$ cat config.mk
export PLATFORM = ihp-sg13g2
export DESIGN_NAME = branch_predict_unit
export DESIGN_NICKNAME = d
export VERILOG_FILES = /design/src/rtl/branch_pkg.sv /design/src/rtl/branch_history_table.sv /design/src/rtl/branch_predict_unit.sv
export SDC_FILE = /design/constraint.sdc
export NUM_CORES = 1
export LEC_CHECK = 0
export BUFFER_PORTS_ARGS = -buffer_cell sg13g2_buf_2
export CORE_ASPECT_RATIO = 1.5
export CORE_MARGIN = 20
export CORE_UTILIZATION = 53
export CTS_CLUSTER_SIZE = 6
export DETAILED_ROUTE_END_ITERATION = 12
export MAX_ROUTING_LAYER = Metal4
export PLACE_DENSITY_LB_ADDON = 0.12
export SLEW_MARGIN = 15
export SYNTH_ARGS = -nofsm -noshare
export SYNTH_HDL_FRONTEND = slang
export SYNTH_SLANG_ARGS = --single-unit
$ cat constraint.sdc
create_clock -name clk -period 2.17 [get_ports clk]
set_clock_uncertainty 0.05 [all_clocks]
set_input_delay 0.3255 -clock clk [delete_from_list [all_inputs] [get_ports clk]]
set_output_delay 0.3255 -clock clk [all_outputs]
set_load 0.02 [all_outputs]
$ cat src/rtl/branch_pkg.sv
// Shared constants for the branch predictor: 2-bit counter encodings,
// the default table depth, and the saturating counter step.
package branch_pkg;

    localparam int BHT_DEPTH_DEFAULT = 16;

    localparam logic [1:0] STRONG_NT = 2'd0;
    localparam logic [1:0] WEAK_NT   = 2'd1;
    localparam logic [1:0] WEAK_T    = 2'd2;
    localparam logic [1:0] STRONG_T  = 2'd3;

    function automatic logic [1:0] ctr_next(input logic [1:0] ctr, input logic taken);
        logic [1:0] nxt;
        nxt = ctr;
        if (taken && ctr != STRONG_T)
            nxt = ctr + 2'd1;
        else if (!taken && ctr != STRONG_NT)
            nxt = ctr - 2'd1;
        return nxt;
    endfunction

endpackage

$ cat src/rtl/branch_history_table.sv
// Direct-mapped branch history table: valid bit, 2-bit saturating counter and
// target per entry. Combinational read port returns the pre-update entry.
module branch_history_table
    import branch_pkg::*;
#(
    parameter int PC_W  = 8,
    parameter int DEPTH = BHT_DEPTH_DEFAULT,
    parameter int IDX_W = $clog2(DEPTH)
) (
    input  logic             clk,
    input  logic             reset,
    input  logic [IDX_W-1:0] rd_idx,
    output logic             rd_valid,
    output logic [1:0]       rd_ctr,
    output logic [PC_W-1:0]  rd_target,
    input  logic             wr_en,
    input  logic [IDX_W-1:0] wr_idx,
    input  logic             wr_taken,
    input  logic [PC_W-1:0]  wr_target
);

    logic            valid_q  [DEPTH];
    logic [1:0]      ctr_q    [DEPTH];
    logic [PC_W-1:0] target_q [DEPTH];

    always_ff @(posedge clk) begin
        if (reset) begin
            for (int i = 0; i < DEPTH; i++) begin
                valid_q[i] <= 1'b0;
                ctr_q[i]   <= WEAK_NT;
            end
        end else if (wr_en) begin
            valid_q[wr_idx] <= 1'b1;
            ctr_q[wr_idx]   <= ctr_next(ctr_q[wr_idx], wr_taken);
        end
    end

    // Targets are qualified by valid, so they need no reset.
    always_ff @(posedge clk) begin
        if (wr_en && wr_taken)
            target_q[wr_idx] <= wr_target;
    end

    assign rd_valid  = valid_q[rd_idx];
    assign rd_ctr    = ctr_q[rd_idx];
    assign rd_target = target_q[rd_idx];

endmodule

$ cat src/rtl/branch_predict_unit.sv
// Fetch-side branch prediction with resolve-stage mispredict redirect.
// Define BRANCH_STATS_EN to add saturating br_count / mispred_count outputs.
module branch_predict_unit
    import branch_pkg::*;
#(
    parameter int PC_W      = 8,
    parameter int BHT_DEPTH = BHT_DEPTH_DEFAULT
) (
    input  logic            clk,
    input  logic            reset,
    input  logic [PC_W-1:0] if_pc,
    output logic            pred_taken,
    output logic [PC_W-1:0] pred_pc,
    input  logic            ex_valid,
    input  logic [PC_W-1:0] ex_pc,
    input  logic [31:0]     ex_imm,
    input  logic            ex_branch,
    input  logic            ex_jalr,
    input  logic [31:0]     ex_alu_result,
    input  logic            ex_pred_taken,
    input  logic [PC_W-1:0] ex_pred_pc,
    output logic [PC_W-1:0] pc_four,
    output logic            redirect,
    output logic [PC_W-1:0] redirect_pc
`ifdef BRANCH_STATS_EN
    ,
    output logic [15:0]     br_count,
    output logic [15:0]     mispred_count
`endif
);

    localparam int IDX_W = $clog2(BHT_DEPTH);

    logic            rd_valid;
    logic [1:0]      rd_ctr;
    logic [PC_W-1:0] rd_target;
    logic            is_cf;
    logic            actual_taken;
    logic [PC_W-1:0] actual_pc;
    logic            mispredict;
    logic            unused_bits;

    branch_history_table #(
        .PC_W  (PC_W),
        .DEPTH (BHT_DEPTH),
        .IDX_W (IDX_W)
    ) u_bht (
        .clk       (clk),
        .reset     (reset),
        .rd_idx    (if_pc[IDX_W-1:0]),
        .rd_valid  (rd_valid),
        .rd_ctr    (rd_ctr),
        .rd_target (rd_target),
        .wr_en     (ex_valid & is_cf),
        .wr_idx    (ex_pc[IDX_W-1:0]),
        .wr_taken  (actual_taken),
        .wr_target (actual_pc)
    );

    assign pred_taken = rd_valid & rd_ctr[1];
    assign pred_pc    = pred_taken ? rd_target : if_pc + PC_W'(1);
    assign pc_four    = ex_pc + PC_W'(1);

    assign is_cf        = ex_branch | ex_jalr;
    assign actual_taken = ex_jalr | (ex_branch & ex_alu_result[0]);

    always_comb begin
        actual_pc = pc_four;
        if (ex_jalr)
            actual_pc = ex_alu_result[PC_W-1:0];
        else if (actual_taken)
            actual_pc = ex_pc + ex_imm[PC_W-1:0];
    end

    // A target mismatch only matters when the branch was really taken.
    assign mispredict = ex_valid &
                        ((actual_taken != ex_pred_taken) |
                         (actual_taken & (actual_pc != ex_pred_pc)));

    always_ff @(posedge clk) begin
        if (reset) begin
            redirect    <= 1'b0;
            redirect_pc <= '0;
        end else begin
            redirect <= mispredict;
            if (mispredict)
                redirect_pc <= actual_pc;
        end
    end

`ifdef BRANCH_STATS_EN
    always_ff @(posedge clk) begin
        if (reset) begin
            br_count      <= '0;
            mispred_count <= '0;
        end else begin
            if (ex_valid && is_cf && br_count != 16'hFFFF)
                br_count <= br_count + 16'd1;
            if (mispredict && mispred_count != 16'hFFFF)
                mispred_count <= mispred_count + 16'd1;
        end
    end
`endif

    assign unused_bits = &{1'b0, ex_imm[31:PC_W], ex_alu_result[31:PC_W]};

endmodule

Word-level counts from Yosys, hierarchy flattened --
Memory sizes are Yosys's and may differ from the RTL's. Index checks and enable logic that the tools add are counted.
Operators by class: add/sub/neg operators 5, equality and inequality tests 3, muxes and demuxes 20, bitwise gates (word level) 8, reduce and logical (&&, ||, !) cells 7
Operators with widths (count):
- two-way mux 8 bit | 3
- adder 8 x 1 -> 8 bit (second input constant) | 2
- two-way mux 1 bit | 10
- two-way mux 2 bit | 5
- adder 8 bit | 1
- two-way mux 4 bit | 2
- inequality test 8 bit | 1
- bitwise AND 1 bit | 5
- logical AND 1 bit | 3
- bitwise OR 1 bit | 3
- adder 2 x 1 -> 2 bit (second input constant) | 1
- inequality test 2 bit (second input constant) | 1
- nonzero test 2 bit | 1
- OR reduction 2 bit | 1
- subtractor 2 x 1 -> 2 bit (second input constant) | 1
- logical NOT 1 bit | 1
- inequality test 1 bit | 1
- OR reduction 1 bit | 1
Storage, ports and cells: register bits 9, bits in writable memories 176, input port bits 94, output and inout bits 26, logic and storage cells 48, memories kept 3
Memory list:
- u_bht.target_q | depth 16, width 8, read ports 1, clocked after memory_dff 0, wr ports 1, RTL line branch_history_table.sv:24 | logic [PC_W-1:0] target_q [DEPTH];
- u_bht.ctr_q | depth 16, width 2, read ports 2, clocked after memory_dff 0, wr ports 16, RTL line branch_history_table.sv:23 | logic [1:0] ctr_q [DEPTH];
- u_bht.valid_q | depth 16, width 1, read ports 1, clocked after memory_dff 0, wr ports 16, RTL line branch_history_table.sv:22 | logic valid_q [DEPTH];

Longest topological paths before layout --
Gate-level depths: netlist (run 1).
word-level depth 9, mapped depth 15, gate-level depth less buffers 10

Hierarchy --
A second synthesis (run 1) with hierarchy kept.
Unflattened totals: cell total of the unflattened synthesis 882, area total of the unflattened synthesis 19205.3 um^2
Modules (own cells, without submodules):
- branch_history_table | times used 1, cells an instance 587, area each 15828.8 um^2, seq. area each 8622.0 um^2
- branch_predict_unit | times used 1, cells an instance 295, area each 3376.4 um^2, seq. area each 440.9 um^2

Least setup slack after synthesis (run 1) --
Ideal clock, no wire load.
kind in2out, start input port if_pc[0], end output port pred_pc[0], arrival 1.778 ns, required time 1.794 ns, slack 0.016 ns, stages on the path 7, path buffers 3, cells stage by stage buf_1 > buf_1 > buf_1 > mux4_1 > mux4_1 > nor2_1 > a21oi_1
On the way: word-level cells in the longest chain between the ends 3, elaborated cells on any way between the ends 6, those cells by class add/sub (1); mux (1); bitwise (1); memory (3)
RTL lines:
- start, declared | RTL line branch_predict_unit.sv:11 | input logic [PC_W-1:0] if_pc,
- memory read (16 x 1 bit) / memory read (16 x 2 bit) (equally long branches)
- bitwise AND 1 bit | RTL line branch_predict_unit.sv:60 | assign pred_taken = rd_valid & rd_ctr[1];
- two-way mux 8 bit (*) | RTL line branch_predict_unit.sv:61 | assign pred_pc = pred_taken ? rd_target : if_pc + PC_W'(1);
- end, declared | RTL line branch_predict_unit.sv:13 | output logic [PC_W-1:0] pred_pc,
Every way passes the cells marked *; elsewhere a longest branch is shown, timed or not.

==> results of run 1 <==
[cell families after synthesis]
group / synth area share [%]
and+or+nand+nor: 19.0
AOI/OAI and AO/OA: 11.8
DFF: 49.3
buffers and inverters: 5.36
muxes: 12.7
xor gates and xnor gates: 1.81
other: 0.0394
[final timing paths]
kind                            slack, ns             startpoint               endpoint
worst max register to register       0.89      u_bht.ctr_q[7][1]     u_bht.ctr_q[10][0]
worst max-delay path                 0.18      u_bht.ctr_q[3][1]             pred_pc[6]
worst min-delay path                 0.13                  reset         redirect_pc[0]
worst min register to register       0.23  u_bht.target_q[10][1]  u_bht.target_q[10][1]
[worst reg2reg max path, delay by kind of cell, from the launching register on]
family | cells | stage delay (ns)
and+or+nand+nor | 4 | 0.28
AOI/OAI and AO/OA | 1 | 0.05
DFF | 1 | 0.18
muxes | 2 | 0.46
buffers and inverters | 1 | 0.13
[per-stage QoR]
stage | std cells | TNS [ns] | power, mW | hold slack, ns | util (%)
after floorplan | 1224 | 0 | 6.22 | 0.212 | -
after global placement | 1342 | -0.225 | 6.54 | 0.221 | 61.4
after detailed placement | 1342 | -0.889 | 6.58 | 0.225 | 61.4
after CTS | 1398 | 0 | 9.84 | 0.120 | 65.9
after global routing | 1398 | 0 | 10.1 | 0.125 | 65.9
final | 1398 | 0 | 9.81 | 0.130 | 65.9
[routing by layer]
layer / track usage [%] / vias to the layer above / part of all wire, % / wire length [um]
Metal4: 0.0936 / 0 / 3.1 / 1080
Metal5: - / - / 0 / 0
Metal3: 13.3 / 149 / 40 / 14000
Metal1: - / 4322 / - / -
Metal2: 24.7 / 3727 / 57 / 20100
[synth_stat cells (all sizes together)]
master / count
dfrbpq: 185
inv: 12
mux4: 52
a221oi: 7
mux2: 20
nand3b: 2
nand4: 8
nand2b: 37
nand3: 25
and4: 7
nor3: 11
nor2b: 19
nand2: 201
o21ai: 182
and2: 19
a21o: 11
a21oi: 23
tiehi: 1
or4: 4
or3: 9
xnor2: 14
nor4: 3
nor2: 54
buf: 103
a22oi: 3
xor2: 9
or2: 10
and3: 9
[sequential cells by signal, summed over array words and instances (netlist names)]
| signal | count |
|---|---|
| redirect | 1 |
| redirect_pc | 8 |
| u_bht.ctr_q | 32 |
| u_bht.target_q | 128 |
| u_bht.valid_q | 16 |
[power breakdown]
part           internal [mW]  switching [mW]  total (mW)
clock network           2.20            1.07        3.26
registers               5.30           0.181        5.49
logic                  0.492           0.569        1.06
[layout make-up]
cell class | count | share of cell area (%)
Sequential cell | 185 | 40.6
Inverter | 12 | 0.293
Clock buffer | 49 | 6.75
Clock inverter | 7 | 0.171
Multi-Input combinational cell | 739 | 37.4
Timing Repair Buffer | 221 | 8.70
Tie cell | 185 | 6.02
==> run metrics, run 1 <==
outcome=complete, but fails checks; violated checks=fanout limit; Detailed Route WL=35,100 um; Final #Nets=1,487; Syn Inst Count=1,040; GRT overflow=0; Avg Inst Size Synth=around 18 um2; Critical Path Slowest Stage Cell=mux4_1; post-detailed-placement half-perimeter wirelength=27,700 um; max-fanout violation count=1; top cells by area, synth=dfrbpq_1 (49%), mux4_1 (11%), o21ai_1 (9.0%), nand2_1 (7.9%), buf_1 (3.4%); placed instance area=20,800 um2; RSZ-0062 raised after global routing=false; Max transition margin=between 80% and 90%; design area=about 22,000 um2; Synth area leader=dfrbpq_1; Seq/Total Area, Yosys=49.3%; vias in the first global route=8,498; initial core utilization=54.4%; first-pass GRT wire length=between 50,000 and 60,000 um; max cap viols=0; DRT Pass-1 Iters=5; routed len/inst=around 25 um; total track usage=12.8%; Worst Path Arrival=1.61 ns; CTS tree=done; crit-path max FO=8; I/O pin count=120; Die Width=192 um; crit-path max cell delay=around 0.25 ns; most common cell after layout, fill and taps aside=nand2_1; Starting DRT DRC Count=437; top cell family by delay on the critical path=buffers and inverters; Hold Buf Count CTS=0; Die H=268 um; fmax=0.503 GHz; largest net degree at the start of global routing=17; worst skew pair latency=0.37 ns; total CTS buffers=between 40 and 50; initial antenna violation count=0; vias=8,198; Register Area=9060 um2; hold depth=2; final slew viol count=0; worst reg2reg path depth=8; Resize count post-CTS=0; H-Tree Depth=5; # rows=59; die area=51,500 um2; leakage=843 nW; CP Class=reg -> out; PD cells=~440 nW/um2; share of the synthesized area in the top cell type=roughly half; Unique masters post-synth=36; Hold WC Path Type=in -> reg; Final Hold Vio Count=0; maximum VDD drop=5.24 mV; antenna diode count=0; clock slew at reported path FFs=0.03 ns; post-CTS setup buffer count=0; Synth Register Bits=around 190; I/O Buffers=just over 70; post-route ant nets=0; fill cell count=between 1,500 and 2,000; clock root cell=buf_8; CTS Sinks=185; worst-margin pin slew=0.409 ns; Avg Vias per Cell=just under 6; multi-input combinational cell area=8340 um2; Yosys warning count=1; most frequent cells in the layout=nand2_1 (201), dfrbpq_1 (185), tiehi (185), o21ai_1 (182), buf_1 (113); WP depth=9; fin crit period=1.99 ns; Final Cycle Share=a little over 90%; DRC errors left=0; crit path launch type=flop; GPL Wtd Cong=0.694; Tapcells=0; Area Overhead vs Synth=21.2%; CP required=1.79 ns; synthesized area=18,400 um2; crit-path cells=nand2_1 -> o21ai_1 -> mux4_1 -> or2_1 -> nand2_1 -> buf_1 -> buf_1 -> a21oi_1 -> buf_2; Setup WS pre-CTS=-0.0936 ns; Critical path buffers and inverters=3; CP Capture Type=output port; Worst Setup Slack, final=between 0.15 and 0.2 ns; final setup vio count=0; share of layout cells above drive strength 1=between 10% and 20%; maximum clock insertion buffer count=3; core area=about 34,000 um2
(Power assumes the default switching activity.)
==> run 2, diff against run 1 <==
--- a/config.mk
+++ b/config.mk
@@ -11,6 +11,7 @@
 export CORE_UTILIZATION = 53
 export CTS_CLUSTER_SIZE = 6
 export DETAILED_ROUTE_END_ITERATION = 12
+export GPL_TIMING_DRIVEN = 0
 export MAX_ROUTING_LAYER = Metal4
 export PLACE_DENSITY_LB_ADDON = 0.12
 export SLEW_MARGIN = 15
==> run 2 against run 1 <==
  * The run still ends with fanout limit unresolved
  * Worst hold slack better by 0.071 ns
  * Final cell count is 2.0% higher
  * Maximum frequency is 6.8% lower
  * Critical path type is now in -> reg
  * Combinational power is 6% higher
  * Non-clock buffer count is 28 higher
  * Sequential share of layout area is 0.82 points lower
  * Clock power hardly changed
  * Sequential power hardly changed
  * Highest routed layer unchanged
  * Critical path depth is 15 higher
==> run metrics, run 2 (same netlist as run 1, synthesis figures left out) <==
outcome=complete, but fails checks; violated checks=fanout limit; Final Cycle Share=98.3% (+6.7 points); Design Power=9.90 mW (+0.92%); CP Capture Type=flop; worst skew pair latency=0.38 ns (about the same); clock root cell=buf_8; fmax=0.469 GHz (-6.8%); crit-path max cell delay=0.15 ns (-0.10 ns); fill cell count=1,629 (-4.9%); CP Class=in -> reg; Hold Buf Count CTS=0 (unchanged); PD cells=435 nW/um2 (-1.1%); Final #Nets=1,515 (+1.9%); FF-to-FF setup slack=0.54 ns (-0.35 ns); largest registers=u_bht.target_q x128, u_bht.ctr_q x32, u_bht.valid_q x16; Detailed Route WL=40,600 um (+15%); maximum VDD drop=13.2 mV (+150%); max cap viols=0 (unchanged); GRT overflow=0 (unchanged); crit-path cells=buf_8 -> buf_8 -> buf_4 -> or2_1 -> a221oi_1 -> o21ai_1 -> and4_1 -> nor3_1 -> buf_2 -> buf_1 -> buf_1 -> buf_1 -> buf_1 -> buf_1 -> buf_1 -> buf_1 -> buf_1 -> buf_1 -> buf_1 -> buf_1 -> buf_1 -> buf_1 -> buf_1 -> o21ai_1; Area Overhead vs Synth=23.7%; Tapcells=0 (unchanged); Max transition margin=84.9% (+1.2 points); most frequent cells in the layout=nand2_1 (189), dfrbpq_1 (185), tiehi (185), o21ai_1 (182), buf_1 (143); I/O Buffers=57 (-20%); clock slew at reported path FFs=0.03 ns (about the same); die area=51,500 um2 (unchanged); top cell family by delay on the critical path=buffers and inverters; maximum clock insertion buffer count=3 (unchanged); Avg Vias per Cell=6.10 (+4.0%); share of layout cells above drive strength 1=13.0% (+0.95 points); H-Tree Depth=5 (unchanged); post-route ant nets=0 (unchanged); Hold WC Path Type=in -> reg; first-pass GRT wire length=61,200 um (+11%); Final Hold Vio Count=0 (unchanged); GPL Wtd Cong=0.689 (-0.61%); total track usage=14.5% (+1.8 points); initial antenna violation count=0 (unchanged); max-fanout violation count=1 (unchanged); leakage=835 nW (-0.91%); Critical path buffers and inverters=18 (+15); routed len/inst=28.5 um (+13%); DRT Pass-1 Iters=5 (unchanged); worst-margin pin slew=0.379 ns (-0.0300 ns); CTS Sinks=185 (unchanged); largest net degree at the start of global routing=17 (unchanged); max reg flops=128 (unchanged); fin crit period=2.13 ns (+0.145 ns); I/O pin count=120 (unchanged); final setup vio count=0 (unchanged); CP required=2.38 ns (+0.59 ns); worst reg2reg path depth=9 (+1); crit path launch type=primary input; most common cell after layout, fill and taps aside=nand2_1; WHS=0.201 ns (+0.0710 ns); Biggest register=u_bht.target_q; Die H=268 um (unchanged); Critical Path Slowest Stage Cell=a221oi_1; Die Width=192 um (unchanged); DRC errors left=0 (unchanged); vias=8,698 (+6.1%); Worst Path Arrival=2.34 ns (+0.73 ns); CTS tree=done; antenna diode count=0 (unchanged); cell mode on critical path=buf_1; vias in the first global route=8,758 (+3.1%); crit-path max FO=8 (unchanged); Starting DRT DRC Count=570 (+30%); final slew viol count=0 (unchanged); post-detailed-placement half-perimeter wirelength=31,100 um (+12%); WP depth=24 (+15); hold depth=3 (+1); total CTS buffers=49 (unchanged); core area=33,800 um2 (unchanged); initial core utilization=54.4% (unchanged); # rows=59 (unchanged)
[run 2: cell types whose count changed in the layout (fill, tap and decap cells not counted), moves of 2 or more]
cell / before / now
buf_1: 113 / 143
nand2_1: 201 / 189
buf_2: 93 / 78
inv_2: 0 / 2
nand2_2: 0 / 12
buf_8: 36 / 49
inv_1: 19 / 17
[run 2: worst reg2reg max path, delay by kind of cell (launching register included)]
kind,cells,stage delay [ns]
and+or+nand+nor,4,0.43
buffers and inverters,2,0.31
DFF,1,0.19
AOI/OAI and AO/OA,1,0.06
muxes,2,0.46
[run 2: path summary, 6_finish.rpt]
path                            to             startpoint
max          u_bht.target_q[15][2]               ex_pc[0]
min                 redirect_pc[7]          ex_pred_pc[7]
min reg2reg  u_bht.target_q[13][6]  u_bht.target_q[13][6]
max reg2reg      u_bht.ctr_q[3][0]      u_bht.ctr_q[6][1]
[run 2: final cells by class]
type | count | area, um2 | area share [%]
flip-flops and latches | 185 | 9060 | 39.8
tie cells | 185 | 1340 | 5.90
multi-input cells | 739 | 8410 | 37.0
clock buffers | 49 | 1500 | 6.61
clock inverters | 7 | 38.1 | 0.167
plain buffers | 100 | 918 | 4.03
inverters | 12 | 68.9 | 0.303
repair buffers | 149 | 1410 | 6.20
[run 2: per-stage QoR]
step | worst slack (ns) | utilization, % | instance area [um2] | instances | setup TNS (ns)
global placement | -0.575 | 59.9 | 20300 | 1281 | -18.04
detailed placement | -0.715 | 61.3 | 20700 | 1346 | -57.91
finish | 0.0376 | 67.3 | 22800 | 1426 | 0
floorplan | 0.0165 | - | 19700 | 1224 | 0
global route | -0.120 | 67.3 | 22800 | 1426 | -0.158
CTS | -0.0111 | 66.3 | 22400 | 1405 | -0.0111
[run 2: timing repair]
action                     4_1_cts  5_1_grt
hold endpoints to repair         0        0
resized for setup               38       39
setup buffers                    3       24
pin swaps                        2       14
setup endpoints to repair       51       95
[run 2: per-layer routing]
metal,wire length (um),global-route usage (%)
Metal5,0,-
Metal3,15700,14.4
Metal2,22500,28.7
Metal4,2370,0.451
[run 2: power breakdown]
| group | switching (mW) | total [mW] | internal [mW] |
|---|---|---|---|
| Sequential | 0.182 | 5.49 | 5.30 |
| Clock | 1.09 | 3.29 | 2.20 |
| Combinational | 0.606 | 1.12 | 0.518 |
==> run 3, diff against run 2 <==
--- a/config.mk
+++ b/config.mk
@@ -6,9 +6,11 @@
 export NUM_CORES = 1
 export LEC_CHECK = 0
 export BUFFER_PORTS_ARGS = -buffer_cell sg13g2_buf_2
+export CELL_PAD_IN_SITES_DETAIL_PLACEMENT = 1
+export CELL_PAD_IN_SITES_GLOBAL_PLACEMENT = 1
 export CORE_ASPECT_RATIO = 1.5
 export CORE_MARGIN = 20
-export CORE_UTILIZATION = 53
+export CORE_UTILIZATION = 43
 export CTS_CLUSTER_SIZE = 6
 export DETAILED_ROUTE_END_ITERATION = 12
 export GPL_TIMING_DRIVEN = 0
==> constraint.sdc (replaced) <==
create_clock -name clk -period 2.17 [get_ports clk]
set_clock_uncertainty 0.05 [all_clocks]
set_input_delay 0.3255 -clock clk [delete_from_list [all_inputs] [get_ports clk]]
set_output_delay 0.3255 -clock clk [all_outputs]
set_load 0.1 [all_outputs]
==> run 3 against run 2 <==
  * The run still ends with fanout limit unresolved
  * Sequential cell count stayed put
  * Maximum frequency rose by 2.7%
  * Sequential share of layout area decreased by 0.29 points
  * Utilization decreased by 13 points
  * Global-route usage fell by 1.1 points
  * Worst hold slack gained 0.0099 ns
  * Final cell count shrank 0.77%
  * Power rose by 1.8%
  * Critical path depth is 14 lower
  * Critical path type is now reg -> out
==> run metrics, run 3 (same netlist as run 1, synthesis figures left out) <==
crit-path max FO=8 (unchanged); largest registers=u_bht.target_q x128, u_bht.ctr_q x32, u_bht.valid_q x16; CP Capture Type=output port; Critical path buffers and inverters=3 (-15); DRC errors left=0 (unchanged); hold path start=ex_pred_pc[7]; WHS=0.210 ns (+0.00989 ns); placed cells=1,346 (unchanged); violated checks=fanout limit; Avg Vias per Cell=5.99 (-1.9%); Worst Path Arrival=1.70 ns (-0.64 ns); max cap viols=0 (unchanged); total CTS buffers=49 (unchanged); design area=22,900 um2 (+0.74%); post-detailed-placement half-perimeter wirelength=34,900 um (+12%); antenna diode count=0 (unchanged); worst reg2reg path depth=9 (unchanged); FF-to-FF setup slack=0.50 ns (-0.04 ns); Setup WS pre-CTS=-0.715 ns (+0.000523 ns); core area=42,000 um2 (+24%); top cell family by delay on the critical path=buffers and inverters; crit-path max cell delay=0.29 ns (+0.14 ns); Die H=293 um (+9.4%); I/O Buffers=57 (unchanged); fin crit period=2.08 ns (-0.0553 ns); Final #Nets=1,504 (-0.73%); Area Overhead vs Synth=24.6%; Final Cycle Share=95.7% (-2.5 points); cell mode on critical path=buf_8; outcome=complete, but fails checks; GRT overflow=0 (unchanged); fmax=0.481 GHz (+2.7%); Tapcells=0 (unchanged); Biggest register=u_bht.target_q; Reg-to-Reg End=u_bht.ctr_q[6][0]; placed instance area=20,800 um2 (+0.41%); final slew viol count=0 (unchanged); Die Width=209 um (+8.7%); max reg flops=128 (unchanged); most frequent cells in the layout=nand2_1 (188), dfrbpq_1 (185), tiehi (185), o21ai_1 (182), buf_1 (124); initial core utilization=43.8% (-11 points); CTS Sinks=185 (unchanged); Detailed Route WL=44,400 um (+9.5%); CTS tree=done; initial antenna violation count=0 (unchanged); clock slew at reported path FFs=0.03 ns (about the same); Max transition margin=87.9% (+3.0 points); H-Tree Depth=5 (unchanged); max-fanout violation count=1 (unchanged); Starting DRT DRC Count=454 (-20%); PD cells=440 nW/um2 (+1.0%); total track usage=13.4% (-1.1 points); die area=61,300 um2 (+19%); Worst Setup Slack, final=0.0929 ns (+0.0553 ns); hold depth=3 (unchanged); Critical R2R Launch=u_bht.ctr_q[6][1]; most common cell after layout, fill and taps aside=nand2_1; Hold EP=redirect_pc[7]; leakage=1200 nW (+44%); fin cells=1,415 (-0.77%); worst skew pair latency=0.37 ns (about the same); CP Class=reg -> out; routed len/inst=31.4 um (+10%); share of layout cells above drive strength 1=15.0% (+1.9 points); clock root cell=buf_8; post-route ant nets=0 (unchanged); GPL Wtd Cong=0.674 (-2.3%); largest net degree at the start of global routing=17 (unchanged); maximum VDD drop=15.3 mV (+16%); worst-margin pin slew=0.304 ns (-0.0748 ns); I/O pin count=120 (unchanged); crit path launch type=flop; Critical Path Slowest Stage Cell=mux4_1; # rows=66 (+12%); Hold WC Path Type=in -> reg; crit-path cells=nand2_1 -> o21ai_1 -> mux4_1 -> nand2b_2 -> nand2_2 -> buf_2 -> buf_8 -> nor2_2 -> a21oi_2 -> buf_8; vias in the first global route=8,903 (+1.7%); CP required=1.79 ns (-0.59 ns); maximum clock insertion buffer count=3 (unchanged); WP depth=10 (-58%); DRT Pass-1 Iters=5 (unchanged); Final Hold Vio Count=0 (unchanged); vias=8,469 (-2.6%); fill cell count=2,758 (+69%); final setup vio count=0 (unchanged); first-pass GRT wire length=65,900 um (+7.7%)
==> run 3: cell count changes in the layout (fill, tap and decap cells not counted), moves of 2 or more <==
cell	before	now
nor2_2	1	7
a21oi_1	15	8
nor3_1	10	8
a21oi_2	8	15
buf_2	78	74
buf_4	11	16
nor3_2	1	3
nor2_1	53	47
buf_8	49	55
buf_1	143	124
==> run 3: per-layer routing <==
layer | global-route usage, % | vias to the layer above | routed length (um)
Metal5 | - | - | 0
Metal1 | - | 4365 | -
Metal3 | 12.7 | 145 | 16700
Metal2 | 27.5 | 3959 | 26500
Metal4 | 0.285 | 0 | 1280
==> run 3: worst max-delay path by stage <==
| stage | startpoint | end | slack, ns |
|---|---|---|---|
| after global routing | u_bht.ctr_q[8][1] | pred_pc[4] | -0.007 |
| after detailed placement | ex_pc[1] | redirect_pc[4] | -0.71 |
| after CTS | ex_pc[1] | u_bht.target_q[6][7] | -0.04 |
| after global placement | ex_branch | u_bht.target_q[12][1] | -0.35 |
| after floorplan | ex_pc[0] | redirect_pc[0] | -0.43 |
| final | u_bht.ctr_q[10][1] | pred_pc[4] | 0.09 |
==> run 3: final cells by class <==
| cell class | count | area (um2) | share of cell area (%) |
|---|---|---|---|
| Sequential cell | 185 | 9060 | 39.5 |
| Clock inverter | 7 | 38.1 | 0.166 |
| Tie cell | 185 | 1340 | 5.86 |
| Clock buffer | 49 | 1500 | 6.56 |
| Buffer | 98 | 938 | 4.09 |
| Multi-Input combinational cell | 739 | 8490 | 37.1 |
| Timing Repair Buffer | 140 | 1480 | 6.44 |
| Inverter | 12 | 68.9 | 0.301 |
==> run 3: report_power, final <==
part / switching [mW] / internal [mW] / total, mW
combinational: 0.751 / 0.544 / 1.30
clock: 1.09 / 2.20 / 3.29
sequential: 0.186 / 5.30 / 5.49
==> run 3: what timing repair did <==
action                                  in CTS  in global routing
hold buffers                                 0                  0
endpoints found under the setup margin     112                120
resized for setup                           54                 51
pin swaps                                    4                 14
cloned                                       0                  0
setup buffers                                7                 11
==> run 3: through the flow <==
stage                     utilization (%)  setup TNS, ns  power (mW)
after floorplan                         -          -3.68        6.34
after detailed placement             49.5         -69.81        6.74
after global routing                 54.5        -0.0132        10.4
after global placement               48.4         -29.82        6.65
final                                54.5              0        10.1
after CTS                            53.9         -0.170        10.1
==> run 3: worst min-delay path: stages <==
cell	delay [ns]
buf_1	0.12
a21o_1	0.10
a21oi_1	0.05
